<file path="src/rtl/sd_init_sequencer_if.sv">
// sd_init_sequencer_if - command request / response channel between the init sequencer and the SD command engine
//
// master : the init sequencer (drives the command, consumes the response)
// slave  : the bit-level command/response engine
//   cmd_valid/cmd_ready        command handshake, transfer = valid & ready
//   cmd_index/arg/crc/resp_long command fields, held stable while cmd_valid is high
//   resp_valid/resp_timeout    1-cycle response or no-response pulse
//   resp_data                  [39:32] R1, [31:0] payload of R3/R7
interface sd_init_sequencer_if;
    logic        cmd_valid;
    logic        cmd_ready;
    logic [5:0]  cmd_index;
    logic [31:0] cmd_arg;
    logic [6:0]  cmd_crc;
    logic        cmd_resp_long;
    logic        resp_valid;
    logic        resp_timeout;
    logic [39:0] resp_data;

    modport master (
        output cmd_valid, cmd_index, cmd_arg, cmd_crc, cmd_resp_long,
        input  cmd_ready, resp_valid, resp_timeout, resp_data
    );

    modport slave (
        input  cmd_valid, cmd_index, cmd_arg, cmd_crc, cmd_resp_long,
        output cmd_ready, resp_valid, resp_timeout, resp_data
    );
endinterface

</file>
<file path="src/rtl/sd_init_sequencer.sv">
// sd_init_sequencer - SD card SPI-mode power-up sequencer (CMD0, CMD8, CMD55+ACMD41 loop, optional CMD58)
//
// Ports:
//   clk, rst_n   clock and asynchronous active-low reset
//   start        1-cycle pulse, begins init from IDLE/DONE/ERROR, ignored while busy
//   cmd          sd_init_sequencer_if.master, command/response channel to the engine
//   busy         sequence in progress
//   init_done    sticky card-ready flag
//   init_error   sticky failure flag, err_code gives the cause
//   err_code     1 CMD0, 2 CMD8, 3 CMD55, 4 ACMD41, 5 CMD58, 6 timeout, 7 R1 framing
//   card_v2      card echoed the CMD8 check pattern
//   card_hc      high-capacity card
//   clk_fast     0 = 400 kHz SD clock divider, 1 = 25 MHz divider
//
// Build option: SD_INIT_OCR_READ_EN adds the CMD58 OCR read and takes card_hc from OCR[30];
// without it ACMD41 success goes straight to DONE and card_hc follows card_v2.
module sd_init_sequencer #(
    parameter int unsigned POWERUP_CYCLES    = 100000,
    parameter int unsigned CMD0_RETRIES      = 10,
    parameter int unsigned ACMD41_RETRIES    = 1000,
    parameter int unsigned ACMD41_GAP_CYCLES = 100000
) (
    input  logic                       clk,
    input  logic                       rst_n,
    input  logic                       start,
    sd_init_sequencer_if.master        cmd,
    output logic                       busy,
    output logic                       init_done,
    output logic                       init_error,
    output logic [3:0]                 err_code,
    output logic                       card_v2,
    output logic                       card_hc,
    output logic                       clk_fast
);

    typedef enum logic [3:0] {
        IDLE, PWRUP, CMD0, CMD0_R, CMD8, CMD8_R, CMD55, CMD55_R,
        ACMD41, ACMD41_R, GAP, CMD58, CMD58_R, DONE, ERROR
    } state_t;

    state_t      state;
    logic [31:0] cyc;      // power-up and inter-ACMD41 delay counter
    logic [31:0] tries;    // failed attempts of the command currently being retried

    // Fields of the command owned by the current state; registered into the interface below.
    logic        is_cmd;
    logic [5:0]  c_index;
    logic [31:0] c_arg;
    logic [6:0]  c_crc;
    logic        c_long;
    state_t      c_resp_state;

    logic [7:0]  r1;
    assign r1 = cmd.resp_data[39:32];

    always_comb begin
        is_cmd       = 1'b1;
        c_index      = 6'd0;
        c_arg        = 32'h0;
        c_crc        = 7'h7F;
        c_long       = 1'b0;
        c_resp_state = IDLE;
        case (state)
            CMD0:   begin c_crc = 7'h4A; c_resp_state = CMD0_R; end
            CMD8:   begin
                c_index = 6'd8; c_arg = 32'h0000_01AA; c_crc = 7'h43;
                c_long = 1'b1; c_resp_state = CMD8_R;
            end
            CMD55:  begin c_index = 6'd55; c_resp_state = CMD55_R; end
            ACMD41: begin
                c_index = 6'd41; c_resp_state = ACMD41_R;
                c_arg   = card_v2 ? 32'h4000_0000 : 32'h0;   // HCS only offered to v2 cards
            end
            CMD58:  begin c_index = 6'd58; c_long = 1'b1; c_resp_state = CMD58_R; end
            default: is_cmd = 1'b0;
        endcase
    end

    always_ff @(posedge clk or negedge rst_n) begin
        if (!rst_n) begin
            state             <= IDLE;
            cyc               <= 32'd0;
            tries             <= 32'd0;
            cmd.cmd_valid     <= 1'b0;
            cmd.cmd_index     <= 6'd0;
            cmd.cmd_arg       <= 32'h0;
            cmd.cmd_crc       <= 7'h0;
            cmd.cmd_resp_long <= 1'b0;
            busy              <= 1'b0;
            init_done         <= 1'b0;
            init_error        <= 1'b0;
            err_code          <= 4'd0;
            card_v2           <= 1'b0;
            card_hc           <= 1'b0;
            clk_fast          <= 1'b0;
        end else if (is_cmd) begin
            cmd.cmd_valid     <= 1'b1;
            cmd.cmd_index     <= c_index;
            cmd.cmd_arg       <= c_arg;
            cmd.cmd_crc       <= c_crc;
            cmd.cmd_resp_long <= c_long;
            if (cmd.cmd_valid && cmd.cmd_ready) begin
                cmd.cmd_valid <= 1'b0;
                state         <= c_resp_state;
            end
        end else begin
            case (state)
                IDLE, DONE, ERROR: begin
                    if (state == DONE) begin
                        init_done <= 1'b1;
                        clk_fast  <= 1'b1;
                        busy      <= 1'b0;
                    end
                    if (state == ERROR) begin
                        init_error <= 1'b1;
                        clk_fast   <= 1'b0;
                        busy       <= 1'b0;
                    end
                    if (start) begin
                        state      <= PWRUP;
                        cyc        <= 32'd0;
                        tries      <= 32'd0;
                        busy       <= 1'b1;
                        init_done  <= 1'b0;
                        init_error <= 1'b0;
                        err_code   <= 4'd0;
                        card_v2    <= 1'b0;
                        card_hc    <= 1'b0;
                        clk_fast   <= 1'b0;
                    end
                end
                PWRUP: begin
                    if (cyc == POWERUP_CYCLES - 1) begin
                        cyc   <= 32'd0;
                        state <= CMD0;
                    end else begin
                        cyc <= cyc + 32'd1;
                    end
                end
                GAP: begin
                    if (cyc == ACMD41_GAP_CYCLES - 1) begin
                        cyc   <= 32'd0;
                        state <= CMD55;
                    end else begin
                        cyc <= cyc + 32'd1;
                    end
                end
                default: begin
                    // *_R states; timeout has priority over a simultaneous response
                    if (cmd.resp_timeout) begin
                        if (state == CMD0_R) begin
                            if (tries == CMD0_RETRIES - 1) begin
                                err_code <= 4'd1; state <= ERROR;
                            end else begin
                                tries <= tries + 32'd1; state <= CMD0;
                            end
                        end else begin
                            err_code <= 4'd6; state <= ERROR;
                        end
                    end else if (cmd.resp_valid) begin
                        if (r1[7]) begin
                            err_code <= 4'd7; state <= ERROR;
                        end else begin
                            case (state)
                                CMD0_R: begin
                                    if (r1 == 8'h01) begin
                                        tries <= 32'd0; state <= CMD8;
                                    end else if (tries == CMD0_RETRIES - 1) begin
                                        err_code <= 4'd1; state <= ERROR;
                                    end else begin
                                        tries <= tries + 32'd1; state <= CMD0;
                                    end
                                end
                                CMD8_R: begin
                                    if (r1 == 8'h01 && cmd.resp_data[11:0] == 12'h1AA) begin
                                        card_v2 <= 1'b1; state <= CMD55;
                                    end else if (r1[2]) begin
                                        // illegal command: v1 card that does not know CMD8
                                        card_v2 <= 1'b0; state <= CMD55;
                                    end else begin
                                        err_code <= 4'd2; state <= ERROR;
                                    end
                                end
                                CMD55_R: begin
                                    if (r1 == 8'h00 || r1 == 8'h01) state <= ACMD41;
                                    else begin err_code <= 4'd3; state <= ERROR; end
                                end
                                ACMD41_R: begin
                                    if (r1 == 8'h00) begin
`ifdef SD_INIT_OCR_READ_EN
                                        state <= CMD58;
`else
                                        card_hc <= card_v2;
                                        state   <= DONE;
`endif
                                    end else if (r1 == 8'h01 && tries != ACMD41_RETRIES - 1) begin
                                        tries <= tries + 32'd1;
                                        cyc   <= 32'd0;
                                        state <= GAP;
                                    end else begin
                                        err_code <= 4'd4; state <= ERROR;
                                    end
                                end
                                CMD58_R: begin
                                    if (r1 == 8'h00) begin
                                        card_hc <= cmd.resp_data[30]; state <= DONE;
                                    end else begin
                                        err_code <= 4'd5; state <= ERROR;
                                    end
                                end
                                default: state <= IDLE;
                            endcase
                        end
                    end
                end
            endcase
        end
    end

endmodule
</file>
<file path="src/flat_wrapper.sv">
// flat-port wrapper written by rule: the top's interface ports become plain ports
module sd_init_sequencer_flat 
#(
    parameter int unsigned POWERUP_CYCLES    = 100000,
    parameter int unsigned CMD0_RETRIES      = 10,
    parameter int unsigned ACMD41_RETRIES    = 1000,
    parameter int unsigned ACMD41_GAP_CYCLES = 100000
)
  (clk, rst_n, start, busy, init_done, init_error, err_code, card_v2, card_hc, clk_fast, cmd_cmd_valid, cmd_cmd_index, cmd_cmd_arg, cmd_cmd_crc, cmd_cmd_resp_long, cmd_cmd_ready, cmd_resp_valid, cmd_resp_timeout, cmd_resp_data);
  sd_init_sequencer_if cmd_i ();
  input  logic clk;
  input  logic rst_n;
  input  logic start;
  output logic busy;
  output logic init_done;
  output logic init_error;
  output logic [3:0] err_code;
  output logic card_v2;
  output logic card_hc;
  output logic clk_fast;
  output wire logic [$bits(cmd_i.cmd_valid)-1:0] cmd_cmd_valid;
  output wire logic [$bits(cmd_i.cmd_index)-1:0] cmd_cmd_index;
  output wire logic [$bits(cmd_i.cmd_arg)-1:0] cmd_cmd_arg;
  output wire logic [$bits(cmd_i.cmd_crc)-1:0] cmd_cmd_crc;
  output wire logic [$bits(cmd_i.cmd_resp_long)-1:0] cmd_cmd_resp_long;
  input wire logic [$bits(cmd_i.cmd_ready)-1:0] cmd_cmd_ready;
  input wire logic [$bits(cmd_i.resp_valid)-1:0] cmd_resp_valid;
  input wire logic [$bits(cmd_i.resp_timeout)-1:0] cmd_resp_timeout;
  input wire logic [$bits(cmd_i.resp_data)-1:0] cmd_resp_data;
  assign cmd_cmd_valid = cmd_i.cmd_valid;
  assign cmd_cmd_index = cmd_i.cmd_index;
  assign cmd_cmd_arg = cmd_i.cmd_arg;
  assign cmd_cmd_crc = cmd_i.cmd_crc;
  assign cmd_cmd_resp_long = cmd_i.cmd_resp_long;
  assign cmd_i.cmd_ready = cmd_cmd_ready;
  assign cmd_i.resp_valid = cmd_resp_valid;
  assign cmd_i.resp_timeout = cmd_resp_timeout;
  assign cmd_i.resp_data = cmd_resp_data;
  sd_init_sequencer #(.POWERUP_CYCLES(POWERUP_CYCLES), .CMD0_RETRIES(CMD0_RETRIES), .ACMD41_RETRIES(ACMD41_RETRIES), .ACMD41_GAP_CYCLES(ACMD41_GAP_CYCLES)) u_core (.clk(clk), .rst_n(rst_n), .start(start), .cmd(cmd_i), .busy(busy), .init_done(init_done), .init_error(init_error), .err_code(err_code), .card_v2(card_v2), .card_hc(card_hc), .clk_fast(clk_fast));
endmodule
</file>
<file path="config.mk">
export PLATFORM = asap7
export DESIGN_NAME = sd_init_sequencer_flat
export DESIGN_NICKNAME = d
export VERILOG_FILES = /design/src/rtl/sd_init_sequencer_if.sv /design/src/rtl/sd_init_sequencer.sv /design/src/flat_wrapper.sv
export SDC_FILE = /design/constraint.sdc
export NUM_CORES = 1
export LEC_CHECK = 0
export BUFFER_PORTS_ARGS = -buffer_cell BUFx2_ASAP7_75t_R
export CAP_MARGIN = 5
export CORE_MARGIN = 1.2
export CORE_UTILIZATION = 53
export CORNER = TC
export DETAILED_ROUTE_END_ITERATION = 10
export GPL_ROUTABILITY_DRIVEN = 0
export PLACE_DENSITY = 0.79
export SKIP_CTS_REPAIR_TIMING = 1
export SYNTH_ARGS = -nofsm -noshare
export SYNTH_HDL_FRONTEND = slang
export SYNTH_SLANG_ARGS = --single-unit
</file>
<file path="constraint.sdc">
# times in ps, capacitances in fF
create_clock -name clk -period 380 [get_ports clk]
set_clock_uncertainty 20 [all_clocks]
set_input_delay 38 -clock clk [delete_from_list [all_inputs] [get_ports clk]]
set_output_delay 38 -clock clk [all_outputs]
set_load 2 [all_outputs]
</file>
* Word level (Yosys, flattened, before mapping)
Cells that the tools add are included.
** Storage, ports and cells
- Register bits :: 125
- Bits in latches :: 0
- RAM bits :: 0
- Memory bits (read-only) :: 0
- Bits of input ports :: 46
- Output and inout bits :: 57
- Memories :: 0
** Cells by class
- Add/subtract/negate cells :: 2
- Multiply operators :: 0
- Divide/modulo/power cells :: 0
- Magnitude comparators :: 0
- Equality and inequality tests :: 42
- Shift-type cells :: 0
- Muxes and demuxes :: 85
- Bitwise gates (word level) :: 2
- Reductions and logical operators :: 33
** Operators by type and width (number)
- $mux W32 :: 16
- $pmux W32 S2 :: 4
- $mux W4 :: 27
- $add A32 B1 Y32 const B :: 2
- $pmux W4 S5 :: 3
- $eq A32 B17 Y1 const B :: 1
- $eq A32 B4 Y1 const B :: 1
- $ne A32 B10 Y1 const B :: 1
- $mux W31 :: 1
- $ne A5 B5 Y1 const B :: 6
- $eq A4 B4 Y1 const B :: 7
- $mux W1 :: 24
- $pmux W6 S4 :: 1
- $reduce_bool A3 Y1 :: 8
- $reduce_and A9 Y1 :: 2
- $eq A4 B3 Y1 const B :: 4
- $reduce_and A8 Y1 :: 2
- $ne A3 B2 Y1 const B :: 5
- $eq A12 B9 Y1 const B :: 1
- $ne A3 B1 Y1 const B :: 4
- $pmux W4 S3 :: 1
- $pmux W6 S2 :: 1
- $reduce_and A12 Y1 :: 1
- $reduce_and A3 Y1 :: 3
- 25 further kinds :: 38

* Logic depth before layout (Yosys ltp)
Gate-level depths: netlist of the first run.
- Word-level depth :: 10
- Gate-level depth with buffers :: 11

* Worst setup path after synthesis of the first run
Ideal clock, no wire load.
- Path type :: reg2reg
- Start :: reg u_core.cyc[0]
- End :: reg u_core.cyc[26]
- Library setup time :: 26.4 ps
- Arrival time :: 388.9 ps
- Data required time :: 333.6 ps
- Path slack :: -55.3 ps
- Cell stages (with the launch flop) :: 10
- Path buffers :: 2
- Clock period less this slack :: 435.3 ps
- Path through :: DFFASRHQNx1 BUFx6f OR3x2 OR4x2 OR4x1 OR5x1 AO21x1 BUFx6f OR3x1 AOI21x1
** Between the ends
- Cells in the longest elaborated chain, start to end :: 3
- Elaborated cells between the ends (all ways) :: 4
** Ends and longest elaborated chain
- start: declaration :: RTL line sd_init_sequencer.sv:42 : logic [31:0] cyc;
- start signal: assignment :: RTL line sd_init_sequencer.sv:137 : cyc <= cyc + 32'd1;
- start signal: assignment :: RTL line sd_init_sequencer.sv:145 : cyc <= cyc + 32'd1;
- $add A32 B1 Y32 / $eq A32 B17 Y1 (equally long branches)
- $mux W32 (*) :: RTL line sd_init_sequencer.sv:133, sd_init_sequencer.sv:141
- $pmux W32 S2 (*) :: RTL line sd_init_sequencer.sv:107 : case (state)
Mark *: on every way between the ends. The rest lies on a longest branch, timed or not.
A chain may end at the register's enable or synchronous reset.

* Worst setup path after layout of the first run
- Start :: reg u_core.state[2]
- End :: reg u_core.tries[27]
** Between the ends
- Cells in the longest elaborated chain, start to end :: 6
- Elaborated cells between the ends (all ways) :: 31
** Ends and longest elaborated chain
- start: declaration :: RTL line sd_init_sequencer.sv:41 : state_t state;
- start signal: assignment :: RTL line sd_init_sequencer.sv:104 : state <= c_resp_state;
- $eq A4 B4 Y1 / $eq A4 B2 Y1 (equally long branches) :: RTL line sd_init_sequencer.sv:164, sd_init_sequencer.sv:151
- $pmux W32 S2 :: RTL line sd_init_sequencer.sv:164 : case (state)
- $mux W32 :: RTL line sd_init_sequencer.sv:161 : if (r1[7]) begin
- $mux W32 :: RTL line sd_init_sequencer.sv:160 : end else if (cmd.resp_valid) begin
- $mux W32 :: RTL line sd_init_sequencer.sv:150 : if (cmd.resp_timeout) begin
- $pmux W32 S2 :: RTL line sd_init_sequencer.sv:107
- end signal: assignment :: RTL line sd_init_sequencer.sv:197 : tries <= tries + 32'd1;
- end: declaration :: RTL line sd_init_sequencer.sv:43 : logic [31:0] tries;
Parallel ways exist; a longest one is shown, timed or not. The select of a mux whose other input is x is not followed.

==> metrics.md, run 1 <==
| Metric | Value |
|---|---|
| Sequential element share of the synthesized area | `0.358` |
| Arrival @ worst endpoint | `431 ps` |
| Mapped Area | `roughly 96 um2` |
| Pin count of the biggest net entering global routing | `38` |
| Yosys reg bits | `91` |
| CTS sink cnt | `91` |
| M4 Track Usage GR | `0.0293` |
| Worst Setup End Kind | `register` |
| CTS buffer count | `9` |
| Slew HR | `0.554` |
| Crit path max-delay cell type | `DFFASRHQNx1` |
| Setup ws final | `-8.48 ps` |
| Core ar. | `177 um2` |
| Routed WL | `about 2200 um` |
| P_sw | `approximately 0.9 mW` |
| DIE AREA | `252 um2` |
| Grt total ovfl | `0` |
| Share of cells above drive strength 1 | `0.372` |
| R2r setup slk | `-8 ps` |
| Synth async-reset ratio | `1.00` |
| Drt first pass iters | `4` |
| Synthesis warning total | `1` |
| GRT M2 Usage | `0.236` |
| Simple-gate area share of the yosys netlist | `0.258` |
| Avg Synthesized Cell Area | `0.132 um2` |
| Post-route clock period utilization | `1.02` |
| Vias/cell | `7.41` |
| WHS | `approximately 12 ps` |
| I/O Pins | `103` |
| Clk slew on worst S/H paths | `about 30 ps` |
| Detail Placement HPWL | `1620 um` |
| Unrepaired setup endpoints after global routing | `true` |
| CP startpoint kind | `register` |
| Clock Root Buffer | `BUFx4` |
| DRC | `0` |
| Sw Share | `0.441` |
| Ys flop type | `DFFASRHQNx1` |
| Worst-Skew Late Latency | `68 ps` |
| Share of power burned in the clock network | `0.086` |
| Critical Path Max Stage Delay | `74 ps` |
| Area grow syn2layout | `24.9%` |
| Register-to-Register Path Depth | `9` |
| Crit path depth | `9` |
| Nets@finish | `1046` |
| CP max FO | `8` |
| Die Ht | `15.9 um` |
| Initial Util | `0.544` |
| Post-Place Cells | `around 1100` |
| FMAX | `2.57 GHz` |
| Final core utilization | `0.680` |
| Mapped Cells | `733` |
| Commonest non-fill, non-tap cell in the layout | `BUFx3` |
| DRT iter0 DRCs | `221` |
| Period minus WS final | `388 ps` |
| Fin. Hold Viols | `0` |
| Worst setup path class | `reg2reg` |
| Post-DRT Antenna Nets | `0` |
| Compound-cell area share of the yosys netlist | `0.283` |
| Largest family of logic cells by synthesized area | `compound AO/OA/AOI/OAI gates` |
| Distinct cell type count after synthesis | `40` |
| CTS Buffer Depth | `2` |
| Multi-input gate area | `approximately 53 um2` |
| WP buf/inv | `3` |
| Cell Chain, Critical Path | `BUFx6f > INVx4 > OR5x1 > OA21x2 > AO21x1 > OA21x2 > BUFx6f > OR4x1 > OA211x2` |
| Setup_tns | `-47.4 ps` |
| Worst slew pin tran | `about 140 ps` |
| Setup violators final | `13` |
| Die width | `15.9 um` |
| H-tree depth | `3` |
| TritonCTS clock tree | `built` |
| Hold/Removal Path Class | `in2async` |
| Commonest cells after routing, fill and taps aside | `141 x BUFx3, 91 x DFFASRHQNx1, 91 x TIEHIx1` |
| Adder-cell share of the synthesized area | `0` |
| Total Routing Usage GR | `0.103` |
| Sequential power share | `0.243` |
| Via count | `a little over 8000` |
| Vias in the first global route | `7251` |
| Port Buffers | `57` |
| PD cells | `16900 nW/um2` |
| # rows | `49` |
| WL per Instance | `2.02 um` |
| Leak | `~96 nW` |
| Reg area | `34.5 um2` |
| Global routing's busiest layer | `M2` |
| Diode count | `0` |
| Max Cap Viol | `0` |
| Comb pwr share | `0.671` |
| Finished Layout Cells | `around 1100` |
| Dpl ws | `-8.06 ps` |
| Power Internal | `about 1.1 mW` |
| Maximum VDD drop | `roughly 5300 uV` |
| Fillers | `889` |
| Failing checks | `setup timing` |
| First-pass GRT wire length | `between 3000 and 4000 um` |
| Post-synthesis xor/xnor area fraction | `0.00499` |
| Slew Limit Fails | `0` |
| Global Route M3 Usage | `0.212` |
| Cell family with the largest share of critical-path delay | `compound AO/OA/AOI/OAI gates` |
| Status | `complete, but fails checks` |
| Critical path required time | `~420 ps` |
## Yosys cell counts (4+ instances only)
cell type | number | area (um2)
INVx1 | 67 | 2.93
AOI221x1 | 6 | 1.22
OR2x2 | 15 | 1.31
OA21x2 | 33 | 3.37
OR3x1 | 59 | 5.16
OA211x2 | 23 | 2.68
AO32x1 | 10 | 1.17
AO31x2 | 5 | 1.17
AOI22x1 | 7 | 1.02
OAI22x1 | 6 | 0.875
AND5x1 | 4 | 0.467
AO211x2 | 7 | 1.63
BUFx2 | 82 | 5.98
AND2x2 | 20 | 1.75
AO21x1 | 45 | 3.94
AOI21x1 | 34 | 3.97
OR4x1 | 31 | 3.16
NOR2x1 | 29 | 2.54
AND4x1 | 17 | 1.74
OAI21x1 | 27 | 3.15
NAND2x1 | 29 | 2.54
DFFASRHQNx1 | 91 | 34.5
AND3x1 | 36 | 3.15
OR5x1 | 11 | 1.28
NOR3x1 | 7 | 1.12
AOI211x1 | 8 | 1.40
## final cells by class
type	count	share of cell area
Tie cell	117	0.0425
Clock buffer	12	0.0116
Clock inverter	4	0.00472
Timing Repair Buffer	225	0.164
Tap cell	98	0.0237
Multi-Input combinational cell	489	0.442
Inverter	67	0.0251
Sequential cell	91	0.286
## metal layers
layer  vias to the layer above  part of all wire  wire length, um
M7                           -                 0                0
M6                           0                 0                0
M5                           0             0.022               49
M4                          65              0.12              267
M3                         584              0.51             1140
M2                        4481              0.35              772
M1                        3046                 -                -
## path summary, 6_finish.rpt
kind | startpoint | endpoint
max in group asynchronous | rst_n | u_core.tries[31]
setup reg to reg | u_core.state[2] | u_core.tries[27]
hold reg to reg | u_core.err_code[3] | u_core.err_code[3]
setup / recovery | u_core.state[2] | u_core.tries[27]
hold / removal | rst_n | u_core.cyc[21]
min in group clk | cmd_cmd_ready | u_core.cmd.cmd_valid
## power groups by stage
| stage | clock network, mW | logic (mW) | registers (mW) |
|---|---|---|---|
| floorplan | 0 | 0.916 | 0.527 |
| global route | 0.185 | 1.42 | 0.501 |
| detailed placement | 0 | 1.27 | 0.502 |
| finish | 0.176 | 1.37 | 0.494 |
| CTS | 0.177 | 1.28 | 0.494 |
| global placement | 0 | 1.26 | 0.499 |
## registers in the layout (all words and copies together) (netlist names)
| signal | cells |
|---|---|
| u_core.init_error | 1 |
| u_core.state | 4 |
| u_core.err_code | 4 |
| u_core.card_hc | 1 |
| u_core.cmd.cmd_valid | 1 |
| u_core.cmd.cmd_arg | 2 |
| u_core.tries | 32 |
| u_core.cmd.cmd_index | 5 |
| u_core.cmd.cmd_crc | 4 |
| u_core.card_v2 | 1 |
| u_core.clk_fast | 1 |
| u_core.busy | 1 |
| u_core.cmd.cmd_resp_long | 1 |
| u_core.init_done | 1 |
| u_core.cyc | 32 |
## stage by stage
stage               area (um2)  total power [mW]
floorplan                  102              1.44
finish                     120              2.04
CTS                        117              1.95
global route               120              2.11
global placement           115              1.76
detailed placement         115              1.78
## worst min-delay path: stages
cell    delay, ps
BUFx2          13
BUFx2          15
BUFx2          16
BUFx3          20
BUFx6f         32
## kinds of logic (layout without fill, tap and decap cells)
group                     count (synthesis)  count (layout)
DFF                                      91              91
and+or+nand+nor                         264             264
buffers and inverters                   151             308
AOI/OAI and AO/OA                       222             222
xor gates and xnor gates                  3               3
other                                     2             117
(Power assumes the default switching activity.)
==> run 2: changes to the inputs <==
CORE_UTILIZATION = 64   (was 53)
PLACE_DENSITY = 0.89   (was 0.79)
clock period = 480 ps   (was 380 ps; I/O delays follow)
==> metrics.md, run 2 (synthesized netlist as in run 1, its figures left out) <==
| Metric | Value |
|---|---|
| Status | `finished, final reports clean` |
| Cell family with the largest share of critical-path delay | `compound AO/OA/AOI/OAI gates` |
| Slew HR | `0.211` |
| Core ar. | `between 100 and 150 um2` |
| Reg area | `~34 um2` |
| Fin. Hold Viols | `0` |
| CP startpoint kind | `register` |
| Max Cap Viol | `0` |
| Share of cells above drive strength 1 | `0.257` |
| I/O Pins | `103` |
| Sw Share | `0.470` |
| R2r setup slk | `12 ps` |
| DRC | `0` |
| Power Internal | `0.741 mW` |
| Largest regs | `u_core.cyc x32, u_core.tries x32, u_core.cmd.cmd_index x5` |
| P_sw | `0.658 mW` |
| Initial Util | `0.665` |
| H-tree depth | `3` |
| Nets@finish | `910` |
| Leak | `72.2 nW` |
| Worst slew pin tran | `between 200 and 300 ps` |
| Crit path max-delay cell type | `DFFASRHQNx1` |
| CTS buffer count | `9` |
| Critical Path Max Stage Delay | `about 75 ps` |
| Critical path required time | `506 ps` |
| Die Ht | `~15 um` |
| Area grow syn2layout | `10.6%` |
| CTS sink cnt | `approximately 90` |
| Port Buffers | `57` |
| WHS Endpoint | `u_core.card_v2` |
| Slew Limit Fails | `0` |
| TritonCTS clock tree | `built` |
| WP buf/inv | `1` |
| Post-route clock period utilization | `0.976` |
| Share of power burned in the clock network | `0.103` |
| Period minus WS final | `~470 ps` |
| Total power | `1.40 mW` |
| Via count | `roughly 7700` |
| Unrepaired setup endpoints after global routing | `false` |
| Grt total ovfl | `0` |
| Clock Root Buffer | `BUFx4` |
| Maximum VDD drop | `3770 uV` |
| Setup_tns | `0 ps` |
| PD cells | `~13000 nW/um2` |
| WL per Instance | `2.15 um` |
| Sequential power share | `0.310` |
| DRT iter0 DRCs | `208` |
| Commonest cells after routing, fill and taps aside | `91 x DFFASRHQNx1, 91 x TIEHIx1, 67 x INVx1` |
| Worst setup path class | `reg2reg` |
| Pin count of the biggest net entering global routing | `75` |
| DIE AREA | `215 um2` |
| CP max FO | `11` |
| Hold Path Cell Cnt | `4` |
| Vias in the first global route | `7000` |
| Post-DRT Antenna Nets | `0` |
| Clk slew on worst S/H paths | `28 ps` |
| Multi-input gate area | `52.6 um2` |
| FMAX | `about 2.1 GHz` |
| WHS | `6.46 ps` |
| Drt first pass iters | `4` |
| Total Routing Usage GR | `0.117` |
| Cell Chain, Critical Path | `AND4x1 > AND5x1 > AND3x1 > AO211x2 > BUFx3 > AOI211x1 > AO21x1 > AOI22x1` |
| # rows | `44` |
| Reg2reg end | `u_core.cyc[27]` |
| Vias/cell | `~8.0` |
| Worst-Skew Late Latency | `67 ps` |
| First-pass GRT wire length | `3350 um` |
| Routed WL | `2060 um` |
| R2r startpoint | `u_core.tries[30]` |
| Detail Placement HPWL | `1520 um` |
| Worst Setup End Kind | `register` |
| CTS Buffer Depth | `2` |
| Hold/Removal Path Class | `in2reg` |
| Diode count | `0` |
| Comb pwr share | `0.587` |
| Setup violators final | `0` |
| Die width | `14.7 um` |
| Min-delay src | `cmd_resp_data[34]` |
| Fillers | `705` |
| Register-to-Register Path Depth | `8` |
| Arrival @ worst endpoint | `495 ps` |
-- run 2: stage by stage --
step | util | worst slack (ps) | instances | cell area [um2]
final | 0.735 | 11.7 | 957 | 107
after global routing | 0.735 | 2.46 | 957 | 107
after CTS | 0.733 | 17.8 | 953 | 106
after detailed placement | 0.721 | 18.3 | 937 | 104
after global placement | 0.721 | 27.3 | 937 | 104
after floorplan | - | 44.7 | 848 | 101
-- run 2: area by class of cell --
cell class,count,share of cell area
multi-input combinational,489,0.494
sequential,91,0.324
timing repair buffer,89,0.0659
tie,117,0.0480
inverter,67,0.0275
tap,88,0.0241
clock buffer,14,0.0157
clock inverter,2,0.00164
-- run 2: worst register-to-register path, stage by stage, from the launching register on --
cell and delay, ps:
DFFASRHQNx1 75, AND4x1 36, AND5x1 43, AND3x1 48, AO211x2 58, BUFx3 36
AOI211x1 71, AO21x1 46, AOI22x1 16
-- run 2: worst max-delay path by stage --
stage                                 from             end  slack [ps]  cells after the start
after floorplan              u_core.cyc[0]  u_core.cyc[26]          45                      9
after global placement    u_core.tries[30]  u_core.cyc[27]          27                      8
after detailed placement  u_core.tries[30]  u_core.cyc[27]          18                      8
after CTS                 u_core.tries[30]  u_core.cyc[27]          18                      8
after global routing      u_core.tries[30]  u_core.cyc[27]           2                      8
final                     u_core.tries[30]  u_core.cyc[27]          12                      8
-- run 2: power groups by stage --
| stage | Clock [mW] | Sequential (mW) | Combinational, mW |
|---|---|---|---|
| after floorplan | 0 | 0.417 | 0.705 |
| after global routing | 0.151 | 0.441 | 0.852 |
| final | 0.143 | 0.434 | 0.821 |
| after detailed placement | 0 | 0.438 | 0.808 |
| after global placement | 0 | 0.434 | 0.794 |
| after CTS | 0.144 | 0.432 | 0.811 |
-- run 2: metal layers --
layer	routed length [um]	vias to the layer above	global-route usage
M1	-	2775	-
M4	285	73	0.0311
M2	665	4124	0.266
M7	0	-	0
M6	0	0	0
M5	45	0	0.0228
M3	1060	692	0.247
==> run 3: changes to the inputs <==
BUFFER_PORTS_ARGS = not set   (was -buffer_cell BUFx2_ASAP7_75t_R)
CORE_UTILIZATION = 50   (was 64)
DONT_BUFFER_PORTS = 1   (was not set)
PLACE_DENSITY = 0.68   (was 0.89)
SKIP_CTS_REPAIR_TIMING = not set   (was 1)
==> metrics.md, run 3 (synthesized netlist as in run 1, its figures left out) <==
| Metric | Value |
|---|---|
| Slew Limit Fails | `0` |
| Grt total ovfl | `0` |
| Pin count of the biggest net entering global routing | `70` |
| Worst-Skew Late Latency | `68 ps` |
| Total Routing Usage GR | `0.0950` |
| CTS sink cnt | `between 90 and 100` |
| Period minus WS final | `~460 ps` |
| Power Internal | `around 0.70 mW` |
| Hold Path Cell Cnt | `4` |
| Crit path depth | `8` |
| CP startpoint kind | `register` |
| Critical Path Max Stage Delay | `87 ps` |
| Diode count | `0` |
| Critical path required time | `between 500 and 600 ps` |
| First-pass GRT wire length | `3320 um` |
| Register-to-Register Path Depth | `8` |
| CTS Buffer Depth | `2` |
| DRT iter0 DRCs | `272` |
| Status | `finished, final reports clean` |
| Leak | `68.2 nW` |
| H-tree depth | `3` |
| Sequential power share | `0.327` |
| R2r setup slk | `between 15 and 20 ps` |
| CP max FO | `21` |
| Unrepaired setup endpoints after global routing | `false` |
| Nets@finish | `between 800 and 900` |
| Min-delay src | `cmd_resp_data[39]` |
| Cell Chain, Critical Path | `INVx1 > OR5x1 > OA21x2 > AO21x1 > OA21x2 > BUFx3 > OR4x1 > OA211x2` |
| Maximum VDD drop | `~4000 uV` |
| P_sw | `between 0.6 and 0.7 mW` |
| Worst setup path class | `reg2reg` |
| Setup_tns | `0 ps` |
| Core ar. | `187 um2` |
| WL per Instance | `between 2 and 2.5 um` |
| FMAX | `~2.2 GHz` |
| WHS Endpoint | `u_core.err_code[2]` |
| Fillers | `968` |
| # rows | `50` |
| Arrival @ worst endpoint | `504 ps` |
| WP buf/inv | `2` |
| Via count | `approximately 7400` |
| Worst slew pin tran | `112 ps` |
| Routed WL | `2110 um` |
| Vias in the first global route | `6683` |
| Vias/cell | `8.05` |
| R2r startpoint | `u_core.state[1]` |
| Clk slew on worst S/H paths | `28 ps` |
| Share of power burned in the clock network | `0.099` |
| DIE AREA | `approximately 270 um2` |
| Crit path max-delay cell type | `DFFASRHQNx1` |
| Max Cap Viol | `0` |
| Commonest cells after routing, fill and taps aside | `91 x DFFASRHQNx1, 91 x TIEHIx1, 67 x INVx1` |
| Area grow syn2layout | `7.32%` |
| Post-DRT Antenna Nets | `0` |
| Fin. Hold Viols | `0` |
| Slew HR | `0.649` |
| Setup Fix Bufs, Post-CTS | `0` |
| Detail Placement HPWL | `1520 um` |
| Worst Setup End Kind | `register` |
| WHS | `3.92 ps` |
| DRC | `0` |
| Comb pwr share | `0.574` |
| Die width | `16.3 um` |
| Port Buffers | `0` |
| Cell family with the largest share of critical-path delay | `compound AO/OA/AOI/OAI gates` |
| TritonCTS clock tree | `built` |
| Post-route clock period utilization | `0.960` |
| I/O Pins | `103` |
| Setup violators final | `0` |
| Drt first pass iters | `4` |
| CTS buffer count | `9` |
| Largest regs | `u_core.cyc x32, u_core.tries x32, u_core.cmd.cmd_index x5` |
| Reg2reg end | `u_core.tries[17]` |
| Share of cells above drive strength 1 | `0.211` |
| Hold/Removal Path Class | `in2reg` |
| Die Ht | `16.3 um` |
| PD cells | `13000 nW/um2` |
| Initial Util | `0.517` |
| Most frequent CP cell | `OA21x2` |
| Clock Root Buffer | `BUFx4` |
| Sw Share | `0.483` |
-- run 3: cell types whose count changed in the layout (fill, tap and decap cells not counted), sizes merged --
| cell | change |
|---|---|
| CKINVDC | +1 |
| INV | +1 |
| BUF | -54 |
-- run 3: area by class of cell --
| type | count | area, um2 | area share |
|---|---|---|---|
| Multi-Input combinational cell | 489 | 52.8 | 0.510 |
| Sequential cell | 91 | 34.5 | 0.333 |
| Tie cell | 117 | 5.12 | 0.0495 |
| Timing Repair Buffer | 37 | 3.38 | 0.0327 |
| Inverter | 67 | 2.93 | 0.0283 |
| Tap cell | 100 | 2.92 | 0.0282 |
| Clock buffer | 12 | 1.27 | 0.0123 |
| Clock inverter | 4 | 0.598 | 0.00578 |
-- run 3: repair_timing --
item / CTS / global route
hold buffers: 12 / 0
hold endpoints to repair: 100 / 0
setup endpoints to repair: 0 / 5
-- run 3: worst max path at each step --
stage                         start               end  slack [ps]
finish              u_core.state[1]  u_core.tries[17]          19
detailed placement  u_core.state[1]  u_core.tries[19]          19
floorplan             u_core.cyc[0]    u_core.cyc[26]          45
global route        u_core.state[2]  u_core.tries[17]          12
global placement    u_core.state[1]  u_core.tries[19]          26
CTS                 u_core.state[1]  u_core.tries[14]          17
-- run 3: through the flow --
stage,std cells,instance area (um2),util,power [mW],worst slack (ps)
after floorplan,848,101,-,1.12,44.7
after global placement,889,100,0.538,1.19,26.1
after detailed placement,889,100,0.538,1.20,19.4
after CTS,917,103,0.554,1.34,16.8
after global routing,917,103,0.554,1.39,12.3
final,917,103,0.554,1.34,19.2
-- run 3: worst reg2reg max path: cells and delay by family (launching register included) --
family / cells / stage delay [ps]
simple gates: 2 / 109
compound gates: 4 / 147
flops: 1 / 87
buf+inv: 2 / 95
-- run 3: metal layers --
metal,track usage,wire [um]
M2,0.224,758
M3,0.192,1040
M4,0.0251,244
M5,0.0211,64
M6,0,0
M7,0,0
-- run 3: power groups by stage --
stage / sequential [mW] / combinational (mW) / clock (mW)
4_1_cts: 0.439 / 0.764 / 0.135
6_report: 0.440 / 0.772 / 0.133
2_1_floorplan: 0.417 / 0.705 / 0
5_1_grt: 0.448 / 0.806 / 0.141
3_3_place_gp: 0.443 / 0.744 / 0
3_5_place_dp: 0.445 / 0.753 / 0
